[config.mk]
export PLATFORM = ihp-sg13g2
export DESIGN_NAME = fifo_stream_reader
export DESIGN_NICKNAME = d
export VERILOG_FILES = /design/src/rtl/fifo_pkg.sv /design/src/rtl/stream_prefetch_buf.sv /design/src/rtl/fifo_stream_reader.sv
export SDC_FILE = /design/constraint.sdc
export NUM_CORES = 1
export LEC_CHECK = 0
export CAP_MARGIN = 0
export CORE_MARGIN = 20
export CORE_UTILIZATION = 55
export DETAILED_ROUTE_END_ITERATION = 8
export DONT_BUFFER_PORTS = 1
export HOLD_SLACK_MARGIN = 0.1
export PLACE_DENSITY_LB_ADDON = 0.25
export SLEW_MARGIN = 20
export SYNTH_ARGS = -nofsm -noshare
export SYNTH_HDL_FRONTEND = slang
export SYNTH_SLANG_ARGS = --single-unit
[constraint.sdc]
create_clock -name clk -period 1.1 [get_ports clk]
set_input_delay 0.055 -clock clk [delete_from_list [all_inputs] [get_ports clk]]
set_output_delay 0.055 -clock clk [all_outputs]
set_load 0.03 [all_outputs]
[src/rtl/fifo_pkg.sv]
// fifo_pkg: shared definitions for the async FIFO read-side stream logic.
//   STREAM_BUF_DEPTH : entries in the read-side prefetch buffer.
//   STREAM_PTR_W     : width of the prefetch buffer head/tail/count.
//   ptr_wrap_inc()   : head/tail increment that wraps 2 -> 0.
package fifo_pkg;

   localparam int STREAM_BUF_DEPTH = 3;
   localparam int STREAM_PTR_W     = 2;

   // Pointer advance for a buffer whose depth is not a power of two.
   function automatic logic [STREAM_PTR_W-1:0] ptr_wrap_inc(input logic [STREAM_PTR_W-1:0] p);
      if (p == STREAM_PTR_W'(STREAM_BUF_DEPTH - 1)) begin
         return '0;
      end
      return p + 1'b1;
   endfunction

endpackage

[src/rtl/stream_prefetch_buf.sv]
// stream_prefetch_buf: 3-entry circular buffer feeding a valid/ready stream.
//   clk, rst_n  : clock, asynchronous active-low reset
//   push        : write push_data into the tail entry this edge
//   push_data   : word to store
//   ready       : downstream ready; a pop happens on valid && ready
//   valid       : buffer holds at least one word (registered state)
//   data        : word at the head entry (registered state)
//   count       : number of words held (0..3)
module stream_prefetch_buf
   import fifo_pkg::*;
#(
   parameter int DATA_WIDTH = 8
) (
   input  logic                    clk,
   input  logic                    rst_n,
   input  logic                    push,
   input  logic [DATA_WIDTH-1:0]   push_data,
   input  logic                    ready,
   output logic                    valid,
   output logic [DATA_WIDTH-1:0]   data,
   output logic [STREAM_PTR_W-1:0] count
);

   logic [DATA_WIDTH-1:0]   mem [STREAM_BUF_DEPTH];
   logic [STREAM_PTR_W-1:0] head;
   logic [STREAM_PTR_W-1:0] tail;
   logic                    pop;

   assign valid = (count != '0);
   assign data  = mem[head];
   assign pop   = valid && ready;

   // Storage is reset too so that data reads as zero out of reset.
   always_ff @(posedge clk or negedge rst_n) begin
      if (!rst_n) begin
         for (int i = 0; i < STREAM_BUF_DEPTH; i++) begin
            mem[i] <= '0;
         end
         head  <= '0;
         tail  <= '0;
         count <= '0;
      end else begin
         if (push) begin
            mem[tail] <= push_data;
            tail      <= ptr_wrap_inc(tail);
         end
         if (pop) begin
            head <= ptr_wrap_inc(head);
         end
         unique case ({push, pop})
            2'b10:   count <= count + 1'b1;
            2'b01:   count <= count - 1'b1;
            default: count <= count;
         endcase
      end
   end

   // The upstream issue rule keeps count + inflight <= 3, so a full buffer
   // can never receive a push.
   a_no_overflow : assert property (@(posedge clk) disable iff (!rst_n)
      push |-> (count != STREAM_PTR_W'(STREAM_BUF_DEPTH)));

endmodule

[src/rtl/fifo_stream_reader.sv]
// fifo_stream_reader: read-side consumer of the async FIFO (read clock domain).
// Turns the FIFO's registered-read interface into a valid/ready stream with a
// 3-entry prefetch buffer; one word per cycle, and m_ready never reaches
// fifo_r_en combinationally.
//   clk, rst_n  : read clock / asynchronous active-low reset (FIFO r_clk, r_rst_n)
//   fifo_empty  : FIFO empty flag
//   fifo_data   : FIFO data_out, valid the cycle after an accepted read
//   fifo_r_en   : read request to the FIFO
//   m_valid, m_ready, m_data : output stream
//   xfer_count  : completed-transfer count; live only when FIFO_RD_COUNT_EN
//                 is defined, otherwise tied to zero.
//
// Stream handshake: a word transfers on every clk edge where m_valid && m_ready.
// Once m_valid is high, it and m_data stay unchanged until that transfer.
module fifo_stream_reader
   import fifo_pkg::*;
#(
   parameter int DATA_WIDTH = 8,
   parameter int CNT_WIDTH  = 16
) (
   input  logic                  clk,
   input  logic                  rst_n,
   input  logic                  fifo_empty,
   input  logic [DATA_WIDTH-1:0] fifo_data,
   output logic                  fifo_r_en,
   output logic                  m_valid,
   input  logic                  m_ready,
   output logic [DATA_WIDTH-1:0] m_data,
   output logic [CNT_WIDTH-1:0]  xfer_count
);

   logic                    inflight;
   logic [STREAM_PTR_W-1:0] buf_count;
   logic [2:0]              outstanding;

   // Words held plus the one possibly on its way; issuing only below the
   // buffer depth guarantees every returning word has a free slot.
   assign outstanding = {1'b0, buf_count} + {2'b00, inflight};
   assign fifo_r_en   = rst_n && !fifo_empty && (outstanding < 3'(STREAM_BUF_DEPTH));

   // fifo_r_en already excludes the empty case, so it equals an accepted read.
   always_ff @(posedge clk or negedge rst_n) begin
      if (!rst_n) begin
         inflight <= 1'b0;
      end else begin
         inflight <= fifo_r_en;
      end
   end

   stream_prefetch_buf #(
      .DATA_WIDTH (DATA_WIDTH)
   ) u_buf (
      .clk       (clk),
      .rst_n     (rst_n),
      .push      (inflight),
      .push_data (fifo_data),
      .ready     (m_ready),
      .valid     (m_valid),
      .data      (m_data),
      .count     (buf_count)
   );

`ifdef FIFO_RD_COUNT_EN
   logic pop_fire;
   assign pop_fire = m_valid && m_ready;

   always_ff @(posedge clk or negedge rst_n) begin
      if (!rst_n) begin
         xfer_count <= '0;
      end else if (pop_fire) begin
         xfer_count <= xfer_count + 1'b1;
      end
   end
`else
   assign xfer_count = '0;
`endif

endmodule

# --- After elaboration in Yosys (flattened, before gate mapping) ---
# Cells that the tools add are included.
word_totals:
  register_bits: 31
  input_bits: 12
  output_inout_bits: 26
classes:
  addsub: 5
  order_cmp: 4
  eq_ne: 4
  n_mux: 15
  bitwise: 2
  reduce_logical: 7
ops:
  columns: ["cell", "n"]
  rows:
  - ["bitwise mux 24 bit", 1]
  - ["2-to-1 mux 8 bit", 3]
  - ["binary-select mux 8 bit (select 2 bit)", 1]
  - ["demux 8 bit (select 2 bit)", 1]
  - ["2-to-1 mux 2 bit", 4]
  - ["adder 2 x 1 -> 2 bit (second input constant)", 3]
  - ["== test 2 bit (second input constant)", 3]
  - ["greater-or-equal comparator 3 bit (second input constant)", 2]
  - ["inverter 2 -> 3 bit", 2]
  - ["logical AND 1 bit", 4]
  - ["2-to-1 mux 1 bit", 4]
  - ["case mux 2 bit (2 select lines)", 1]
  - ["nonzero test 2 bit", 2]
  - ["adder 2 x 1 -> 3 bit", 1]
  - ["< comparator 3 x 1 -> 1 bit (second input constant)", 1]
  - ["< comparator 3 x 2 -> 1 bit (second input constant)", 1]
  - ["== test 2 x 1 -> 1 bit (second input constant)", 1]
  - ["subtractor 2 x 1 -> 2 bit (second input constant)", 1]
  - ["logical NOT 1 bit", 1]

# --- Depth between registers and ports, before layout ---
# Gate-level depths: netlist (run 1).
logic_depth:
  word_depth: 6
  ltp_mapped: 5
  ltp_nobuf: 3

# --- Modules after synthesis ---
# Synthesis (run 1) repeated with hierarchy kept, for this count alone.
hier_totals:
  cells_unflattened: 138
  hier_area_um2: 2703.5
by_module_without_submodules:
  columns: ["mod", "instances", "cells_per_inst", "area_per_inst_um2", "seq_area_each_um2"]
  rows:
  - ["stream_prefetch_buf", 1, 117, 2503.9, 1469.7]
  - ["fifo_stream_reader", 1, 21, 199.6, 49.0]

# --- Worst setup path after synthesis (run 1) ---
# No wires, ideal clock.
synth_timing:
  path_kind: "register to register"
  start: "reg inflight"
  end: "reg u_buf.mem[16] in the netlist's numbering"
  setup_time_ns: 0.122
  arrival_ns: 0.701
  path_slack_ns: 0.278
  stages_incl_launch_ff: 6
  path_buffers: 2
  path_cell_list: "dfrbpq_1 -> buf_8 -> nor2b_2 -> and2_1 -> buf_8 -> mux2_1"
synth_rtl:
  columns: ["element", "line", "text"]
  rows:
  - ["start, declared", "fifo_stream_reader.sv:32", "logic inflight;"]
  - ["start signal, assigned", "fifo_stream_reader.sv:46", "inflight <= fifo_r_en;"]
  - ["end signal, assigned by index", "stream_prefetch_buf.sv:44", "mem[tail] <= push_data;"]
  - ["end, declared", "stream_prefetch_buf.sv:24", "logic [DATA_WIDTH-1:0] mem [STREAM_BUF_DEPTH];"]

# --- Final worst setup path (run 1) ---
layout_timing:
  start: "reg u_buf.head[1]"
  end: "out m_data[4]"
layout_via:
  elab_chain_len: 4
layout_lines:
  columns: ["element", "line", "text"]
  rows:
  - ["start, declared", "stream_prefetch_buf.sv:25", "logic [STREAM_PTR_W-1:0] head;"]
  - ["start signal, assigned", "stream_prefetch_buf.sv:48", "head <= ptr_wrap_inc(head);"]
  - ["inverter 2 -> 3 bit (implied by the code)", "stream_prefetch_buf.sv:30", "assign data = mem[head];"]
  - ["binary-select mux 8 bit (select 2 bit)", "stream_prefetch_buf.sv:30", null]
  - ["2-to-1 mux 8 bit (implied by the code) (2 in a row)", "stream_prefetch_buf.sv:30", null]
  - ["end, declared", "fifo_stream_reader.sv:28", "output logic [DATA_WIDTH-1:0] m_data,"]
# Every way passes these cells. The select of a mux whose other input is x is not followed.

==> impl_metrics.toml, run 1 <==
[cts]
clock_latency_ns = 0.21
numCtsBuffers = 9
cts_root_buffer = "buf_4"
htreeDepth = 3
cts_tree = "done"
clock_sinks = 31
cts_setup_buffers = 0
clockBufferDepth = 2
path_clk_slew_ns = 0.04

[critical_path]
ff2ff_path_depth = 4
required_ns = 1.04
r2r_start = "inflight"
worst_setup_path_start_kind = "flip-flop"
critPathKind = "flip-flop to primary output"
crit_arrival_ns = 0.98
worstSetupEndpointType = "primary output"
r2r_slack_ns = 0.20
cp_max_fo = 8
r2r-end = "u_buf.mem[19]"

[timing]
slew_headroom_pct = 85.4
finalClockSkew_ns = 0.00316
finalSetupViolCount = 0
drv_fanout = 0
fin_crit_sh_pct = 93.8
finalHoldViolCount = 0
period_minus_slack_ns = 1.03
max_freq_mhz = 970
slew_viol_final = 0
worst_pin_slew_ns = 0.366
rsz0062_at_grt = "yes"

[floorplanning]
coreArea_um2 = 4470
dieWidth_um = 110
pin_count = 38
rows = 17
start_util_pct = 60.5
dieArea_um2 = 12100
dieHeight_um = 110
tap_cells = 0

[route]
via_per_inst = 5.85
routed_wl_um = 4640
route.vias.total = 1000
routedWlPerCell_um = 27.1
firstDrtPassIters = 4
drc = 0
drtIter0Drc = 47
ant_nets = 0

[pwr]
seq_power_share_pct = 56.5
cell_internal_pwr_mw = 3.10
p_sw_share_pct = 27.0
switchingPower_mw = 1.15
vdd_drop_max_v = 0.00619
p_comb_share_pct = 30.4
power.share.clock_pct = 13.1
p_total_mw = 4.25
cellPowerDensity_nw_per_um2 = 1370
p_leak_nw = 110

[logic_synthesis]
post-synth-top-area-cell = "dfrbpq_1"
netlist_area_um2 = 2710
synth_seq_cells = 31
synth_cell_types = 21
ys_warn_count = 1
synthCells = 137
synthTopCellsByArea = "dfrbpq_1 (56%), mux2_1 (17%), buf_1 (4.6%), a21oi_1 (3.7%), nor2b_1 (3.7%)"
synth_common_cells = "dfrbpq_1 (31), mux2_1 (25), buf_1 (17)"
synth_most_common_cell = "dfrbpq_1"
synth_top_area_share_pct = 56.1
ys.flop_type = "dfrbpq_1"
yosysSeqAreaShare_pct = 56.1
avgSynthCellArea_um2 = 19.7

[global_route]
grt_overflow = 0
grt_pass1_vias = 1068
grt_busiest_layer = "Metal2"
use_metal4_pct = 0
grt_pass1_wl_um = 6950
grt_usage_pct = 5.46
use_metal3_pct = 9.22
grt_antenna_before_repair = 0
use_metal2_pct = 13.1
grt_max_degree = 32

[layout]
final_layout_size_suffix_gt1_share_pct = 11.7
nFillCells = 185
antenna_cells = 0
fin_nets = 184
finalNonFillerCells = 171
area_growth_pct = 14.6

[placement]
io_buffers = 0
gp_congestion = 0.531
dp_hpwl_um = 3260
dpl.cell_count = 145

[run]
max-cap-violations = 0

[worst_hold_path]
whs_endpoint = "u_buf.mem[17]"
min_path_type = "flip-flop to flip-flop"
hold_start = "u_buf.mem[17]"
hold-path-cell-count = 1

[outcome]
status = "complete, no violations"
how the worst max path moves through the flow:
stage,from,endpoint,slack [ns],cells past startpoint
floorplan,inflight,u_buf.mem[16],0.28,5
global placement,inflight,u_buf.mem[19],0.25,4
detailed placement,inflight,u_buf.mem[19],0.22,4
CTS,rst_n,u_buf.mem[11],0.002,1
global route,u_buf.head[1],m_data[0],-0.03,5
finish,u_buf.head[1],m_data[4],0.07,4
stage by stage:
| step | utilization [%] | setup WS, ns | setup TNS, ns | hold slack [ns] | instance area [um^2] |
|---|---|---|---|---|---|
| floorplan | - | 0.278 | 0 | 0.152 | 2810 |
| CTS | 68.4 | 0.00225 | 0 | 0.315 | 3060 |
| global route | 69.3 | -0.0259 | -0.0374 | 0.325 | 3100 |
| detailed placement | 61.0 | 0.215 | 0 | 0.172 | 2730 |
| finish | 69.3 | 0.0687 | 0 | 0.317 | 3100 |
| global placement | 61.0 | 0.246 | 0 | 0.169 | 2730 |
metal layers:
layer / vias up / routed length [um]
Metal4: 0 / 59
Metal2: 458 / 2240
Metal1: 526 / -
Metal3: 16 / 2330
Metal5: - / 0
cells in the final DEF (no fill, tap or decap), drive strengths merged, types with 2 or more instances in the layout:
cell         count
mux2            25
and2             2
dfrbpq          31
nand2b           3
o21ai           11
inv              3
buf             28
nor3             2
tielo           16
nand2            9
a21oi           11
nor2b           13
dlygate4sd3     12
cell families after synthesis:
family,share of synthesized area [%]
AOI/OAI and AO/OA,7.85
xor gates and xnor gates,0.537
muxes,16.8
other,0.268
and+or+nand+nor,10.7
buffers and inverters,7.71
DFF,56.1
final cells by class:
class / instances / area [um^2] / share of cell area [%]
flip-flops and latches: 31 / 1520 / 49.0
inverters: 2 / 10.9 / 0.351
clock inverters: 1 / 5.44 / 0.176
tie cells: 16 / 116 / 3.74
repair buffers: 31 / 348 / 11.2
clock buffers: 9 / 131 / 4.21
multi-input cells: 81 / 971 / 31.3
power by group through the flow:
stage | Sequential, mW | Clock, mW | Combinational (mW)
3_5_place_dp | 2.42 | 0 | 1.21
4_1_cts | 2.40 | 0.565 | 1.26
5_1_grt | 2.44 | 0.603 | 1.41
3_3_place_gp | 2.41 | 0 | 1.18
2_1_floorplan | 2.35 | 0 | 1.00
6_report | 2.40 | 0.555 | 1.29
timing repair:
item                                   CTS  global route
endpoints found under the hold margin   60             0
setup endpoints to repair                0             8
hold buffers                            12             0
resized for setup                        0             7
sequential cells by signal (all words and copies together) (netlist names):
name,count
u_buf.head,2
u_buf.tail,2
u_buf.mem,24
u_buf.count,2
inflight,1
critical path, cell delays in order, from the launching register on:
cell,delay [ns]
dfrbpq_1,0.21
buf_2,0.13
nor2b_1,0.07
a21oi_1,0.04
o21ai_1,0.32
Note: power is estimated with default switching activity, not from simulation.
==> run 2, diff against run 1 <==
- CELL_PAD_IN_SITES_DETAIL_PLACEMENT: unset -> 1
- CELL_PAD_IN_SITES_GLOBAL_PLACEMENT: unset -> 1
- CORE_UTILIZATION: 55 -> 49
==> impl_metrics.toml, run 2 (synthesis gave the netlist of run 1 again) <==
[cts]
htreeDepth = 3
cts_root_buffer = "buf_4"
clockBufferDepth = 2
path_clk_slew_ns = 0.04
numCtsBuffers = 9
clock_sinks = 31
cts_tree = "done"
clock_latency_ns = 0.22

[global_route]
grt_max_degree = 33
use_metal4_pct = 0
grt_usage_pct = 5.59
grt_antenna_before_repair = 0
use_metal2_pct = 14.6
grt_overflow = 0
use_metal3_pct = 8.52
grt_pass1_vias = 1130
grt_busiest_layer = "Metal2"
grt_pass1_wl_um = 7490

[route]
via_per_inst = 5.84
drtIter0Drc = 51
ant_nets = 0
route.vias.total = 999
drc = 0
routed_wl_um = 4880
firstDrtPassIters = 4
wl_metal4_um = 1
wl_metal2_um = 2750
routedWlPerCell_um = 28.6
wl_metal3_um = 2130

[outcome]
violations = "fanout limit"
status = "finished, violations left"

[critical_path]
critPathKind = "flip-flop to primary output"
worstSetupEndpointType = "primary output"
cp_max_fo = 5
crit_chain = "buf_1, buf_1, a21oi_1, o21ai_1"
cpMaxStageDelayCell = "o21ai_1"
crit_arrival_ns = 0.98
worst_setup_path_start_kind = "flip-flop"
critPathMaxStageDelay_ns = 0.31
path_common_cell = "buf_1"
required_ns = 1.04

[placement]
gp_congestion = 0.519
dpl-instance-area_um2 = 2710
preCtsSetupSlack_ns = 0.172
dp_hpwl_um = 3440
io_buffers = 0

[layout]
largest_reg_flops = 24
fin_nets = 184
regMostFlops = "u_buf.mem"
final_layout_size_suffix_gt1_share_pct = 11.7
layout_common_cells = "dfrbpq_1 (29), mux2_1 (25), tielo (16)"
final_common_cell = "dfrbpq_1"
area_growth_pct = 15.8
design_area_um2 = 3130
antenna_cells = 0

[timing]
drv_fanout = 1
fin_crit_sh_pct = 94.2
finalClockSkew_ns = 0.00525
finalHoldViolCount = 0
worst_pin_slew_ns = 0.364
slew_headroom_pct = 85.5
layout_setup_ws_ns = 0.0639
max_freq_mhz = 965
period_minus_slack_ns = 1.04
finalSetupViolCount = 0
slew_viol_final = 0

[run]
max-cap-violations = 0

[floorplanning]
start_util_pct = 53.8
dieHeight_um = 114
tap_cells = 0
coreArea_um2 = 5030
pin_count = 38
rows = 18
dieWidth_um = 114
dieArea_um2 = 13100

[pwr]
vdd_drop_max_v = 0.0106
power.share.clock_pct = 13.2
switchingPower_mw = 1.17
p_sw_share_pct = 27.3
p_leak_nw = 125
cellPowerDensity_nw_per_um2 = 1370
cell_internal_pwr_mw = 3.11
p_comb_share_pct = 30.2
seq_power_share_pct = 56.5

[worst_hold_path]
min_path_type = "flip-flop to flip-flop"
-- run 2: cell types whose count changed in the layout (fill, tap and decap cells not counted) --
cell / change
dfrbpq_2: +2
buf_1: +3
buf_2: -4
dlygate4sd3_1: -1
buf_16: +1
dfrbpq_1: -2
buf_4: +1
-- run 2: area by class of cell --
type / instances / area (um^2)
fillers: 292 / 1900
flip-flops and latches: 31 / 1520
multi-input cells: 81 / 971
repair buffers: 31 / 377
clock buffers: 9 / 131
tie cells: 16 / 116
inverters: 2 / 10.9
clock inverters: 1 / 5.44
-- run 2: path summary, 6_finish.rpt --
path | from | end | slack (ns) | depth (start not counted)
setup / recovery | u_buf.head[1] | m_data[1] | 0.06 | 4
max in group asynchronous | rst_n | u_buf.count[1] | 0.59 | 2
setup reg to reg | inflight | u_buf.mem[11] | 0.16 | 4
min in group asynchronous | rst_n | inflight | 0.47 | 2
hold reg to reg | u_buf.mem[21] | u_buf.mem[21] | 0.32 | 1
hold / removal | u_buf.mem[21] | u_buf.mem[21] | 0.32 | 1
-- run 2: critical path, delay by kind of cell (launching register included) --
kind	cells	cell delay, ns
compound gates	2	0.38
buf+inv	2	0.16
flops	1	0.22
-- run 2: metrics by stage --
stage	cells	utilization (%)	power (mW)	hold slack, ns	setup TNS [ns]
2_1_floorplan	152	-	3.35	0.152	0
3_3_place_gp	142	53.8	3.55	0.170	0
3_5_place_dp	142	53.8	3.60	0.167	0
4_1_cts	164	60.1	4.22	-0.0608	0
5_1_grt	171	62.3	4.52	0.329	-0.0553
6_report	171	62.3	4.28	0.317	0
-- run 2: repair_timing --
item / CTS / global route
resized for setup: 1 / 5
setup buffers: 2 / 5
gates cloned: 0 / 0
endpoints found under the hold margin: 60 / 32
setup endpoints to repair: 4 / 8
pin swaps: 1 / 1
hold buffers: 10 / 2
-- run 2: per-layer routing --
metal / part of all wire (%) / up-vias
Metal2: 56 / 473
Metal4: 0.020 / 0
Metal3: 44 / 2
Metal1: - / 524
Metal5: 0 / -
-- run 2: power groups by stage --
stage               Combinational [mW]  Sequential, mW  Clock [mW]
finish                            1.30            2.42       0.567
global route                      1.42            2.46       0.630
CTS                               1.21            2.43       0.577
detailed placement                1.16            2.44           0
global placement                  1.13            2.42           0
floorplan                         1.00            2.35           0
==> run 3, diff against run 2 <==
- ABC_AREA: unset -> 1
- CORE_UTILIZATION: 49 -> 47
==> impl_metrics.toml, run 3 <==
[logic_synthesis]
synth_cell_types = 20
ys.flop_type = "dfrbpq_1"
post-synth-top-area-cell = "dfrbpq_1"
synthCells = 181
synthTopCellsByArea = "dfrbpq_1 (54%), nand2_1 (15%), o21ai_1 (9.0%), nand3_1 (4.2%), buf_1 (4.1%)"
netlist_area_um2 = 2820
synth_seq_cells = 31
yosysSeqAreaShare_pct = 53.9
synth_top_area_share_pct = 53.9
synth_most_common_cell = "nand2_1"
avgSynthCellArea_um2 = 15.6
synth_common_cells = "nand2_1 (57), dfrbpq_1 (31), o21ai_1 (28)"
ys_warn_count = 1

[floorplanning]
pin_count = 38
coreArea_um2 = 5520
rows = 19
dieWidth_um = 117
start_util_pct = 51.1
tap_cells = 0
dieArea_um2 = 13800
dieHeight_um = 117

[layout]
final_common_cell = "nand2_1"
antenna_cells = 0
regMostFlops = "u_buf.mem"
area_growth_pct = 12.2
final_layout_size_suffix_gt1_share_pct = 12.1
fin_nets = 228
layout_common_cells = "nand2_1 (57), dfrbpq_1 (30), o21ai_1 (28)"
largest_reg_flops = 24

[global_route]
grt_overflow = 0
grt_pass1_wl_um = 8600
grt_usage_pct = 5.80
grt_pass1_vias = 1311
grt_antenna_before_repair = 0
grt_max_degree = 33

[route]
route.vias.total = 1226
drc = 0
drtIter0Drc = 79
firstDrtPassIters = 4
via_per_inst = 5.70
wl_metal2_um = 2990
routed_wl_um = 5460
wl_metal3_um = 2420
routedWlPerCell_um = 25.4
ant_nets = 0
wl_metal4_um = 48

[timing]
finalSetupViolCount = 0
slew_viol_final = 0
finalHoldViolCount = 31
finalClockSkew_ns = 0.00287
layout_setup_ws_ns = 0.0959
slew_headroom_pct = 87.4
period_minus_slack_ns = 1.00
tns_ns = 0
max_freq_mhz = 996
worst_pin_slew_ns = 0.317
fin_crit_sh_pct = 91.3
holdWs_ns = -0.0648
drv_fanout = 0

[placement]
io_buffers = 0
gp_congestion = 0.519
preCtsSetupSlack_ns = 0.178
dp_hpwl_um = 3930

[critical_path]
worst_setup_path_start_kind = "flip-flop"
path_buf_inv = 2
r2r_start = "u_buf.count[1]"
crit_chain = "inv_1, nor2_2, buf_8, nand2_1, nand3_1"
cp.depth = 5
cpMaxStageDelayCell = "nand3_1"
r2r-end = "inflight"
cp_max_fo = 8
ff2ff_path_depth = 4
r2r_slack_ns = 0.11
crit_arrival_ns = 0.95
required_ns = 1.04
crit_end = "m_data[4]"
critPathMaxStageDelay_ns = 0.28
startpoint = "u_buf.head[1]"
worstSetupEndpointType = "primary output"
cp_top_family = "simple AND/OR/NAND/NOR gates"
critPathKind = "flip-flop to primary output"

[outcome]
status = "finished, violations left"
violations = "hold timing"

[pwr]
cellPowerDensity_nw_per_um2 = 1380
vdd_drop_max_v = 0.00811
p_total_mw = 4.37
p_leak_nw = 143

[cts]
cts_tree = "done"
numCtsBuffers = 9
path_clk_slew_ns = 0.04
clock_latency_ns = 0.22
cts_root_buffer = "buf_4"
clock_sinks = 31
cts_hold_buf = 11
htreeDepth = 3
clockBufferDepth = 2

[worst_hold_path]
min_path_type = "input port to async pin"

[run]
max-cap-violations = 0
run 3: changes by cell type after synthesis, sizes merged, moves of 5 or more:
cell	before	now
a21oi	11	2
nor2b	13	2
nand3	1	13
nand2	9	59
o21ai	11	28
mux2	25	0
nor2	0	5
inv	2	16
run 3: worst min path at each step:
stage                     start            end  slack [ns]  depth (start not counted)
after floorplan           rst_n       inflight        0.15                          0
after global placement    rst_n   u_buf.mem[6]        0.17                          0
after detailed placement  rst_n   u_buf.mem[6]        0.17                          0
after CTS                 rst_n   u_buf.mem[6]       -0.06                          0
after global routing      rst_n   u_buf.mem[6]       -0.08                          0
final                     rst_n  u_buf.mem[13]       -0.06                          0
run 3: worst reg2reg max path, delay by kind of cell (launching register included):
| family | cells | stage delay [ns] |
|---|---|---|
| buffers and inverters | 1 | 0.39 |
| AND/OR/NAND/NOR | 2 | 0.16 |
| AO/OA/AOI/OAI | 1 | 0.09 |
| flip-flops | 1 | 0.23 |
run 3: final cells by class:
type                    instances  area, um^2
tie cells                      16         116
inverters                      16        94.3
multi-input cells             111         922
fillers                       387        2360
flip-flops and latches         31        1520
clock buffers                   9         131
clock inverters                 1        5.44
repair buffers                 31         372
run 3: metal layers:
metal	up-vias	GRT usage, %	part of all wire [%]
Metal1	639	-	-
Metal2	576	15.1	55
Metal3	11	8.87	44
Metal4	0	0	0.88
Metal5	-	0	0
run 3: where the power goes:
part | total, mW | internal [mW] | switching [mW]
Sequential | 2.47 | 2.26 | 0.212
Combinational | 1.34 | 0.486 | 0.859
Clock | 0.558 | 0.301 | 0.257
Total | 4.37 | 3.04 | 1.33
run 3: logic make-up (layout without fill, tap and decap cells):
kind of cell / Yosys count / in the layout / share of synthesized area, %
AND/OR/NAND/NOR: 81 / 81 / 23.1
flip-flops: 31 / 31 / 53.9
AO/OA/AOI/OAI: 30 / 30 / 9.66
other: 1 / 16 / 0.258
buffers and inverters: 38 / 57 / 13.1
run 3: through the flow:
stage                     cell area [um^2]  utilization (%)  std cells  hold slack [ns]
after floorplan                       2920                -        196            0.152
after global placement                2750             49.9        188            0.166
after detailed placement              2750             49.9        188            0.166
after CTS                             3080             55.8        209          -0.0600
after global routing                  3160             57.3        215          -0.0776
final                                 3160             57.3        215          -0.0648
run 3: what timing repair did:
item,4_1_cts,5_1_grt
endpoints found under the setup margin,4,7
hold endpoints to repair,60,31
setup buffers,0,6
pin swaps,0,4
resized for setup,5,4
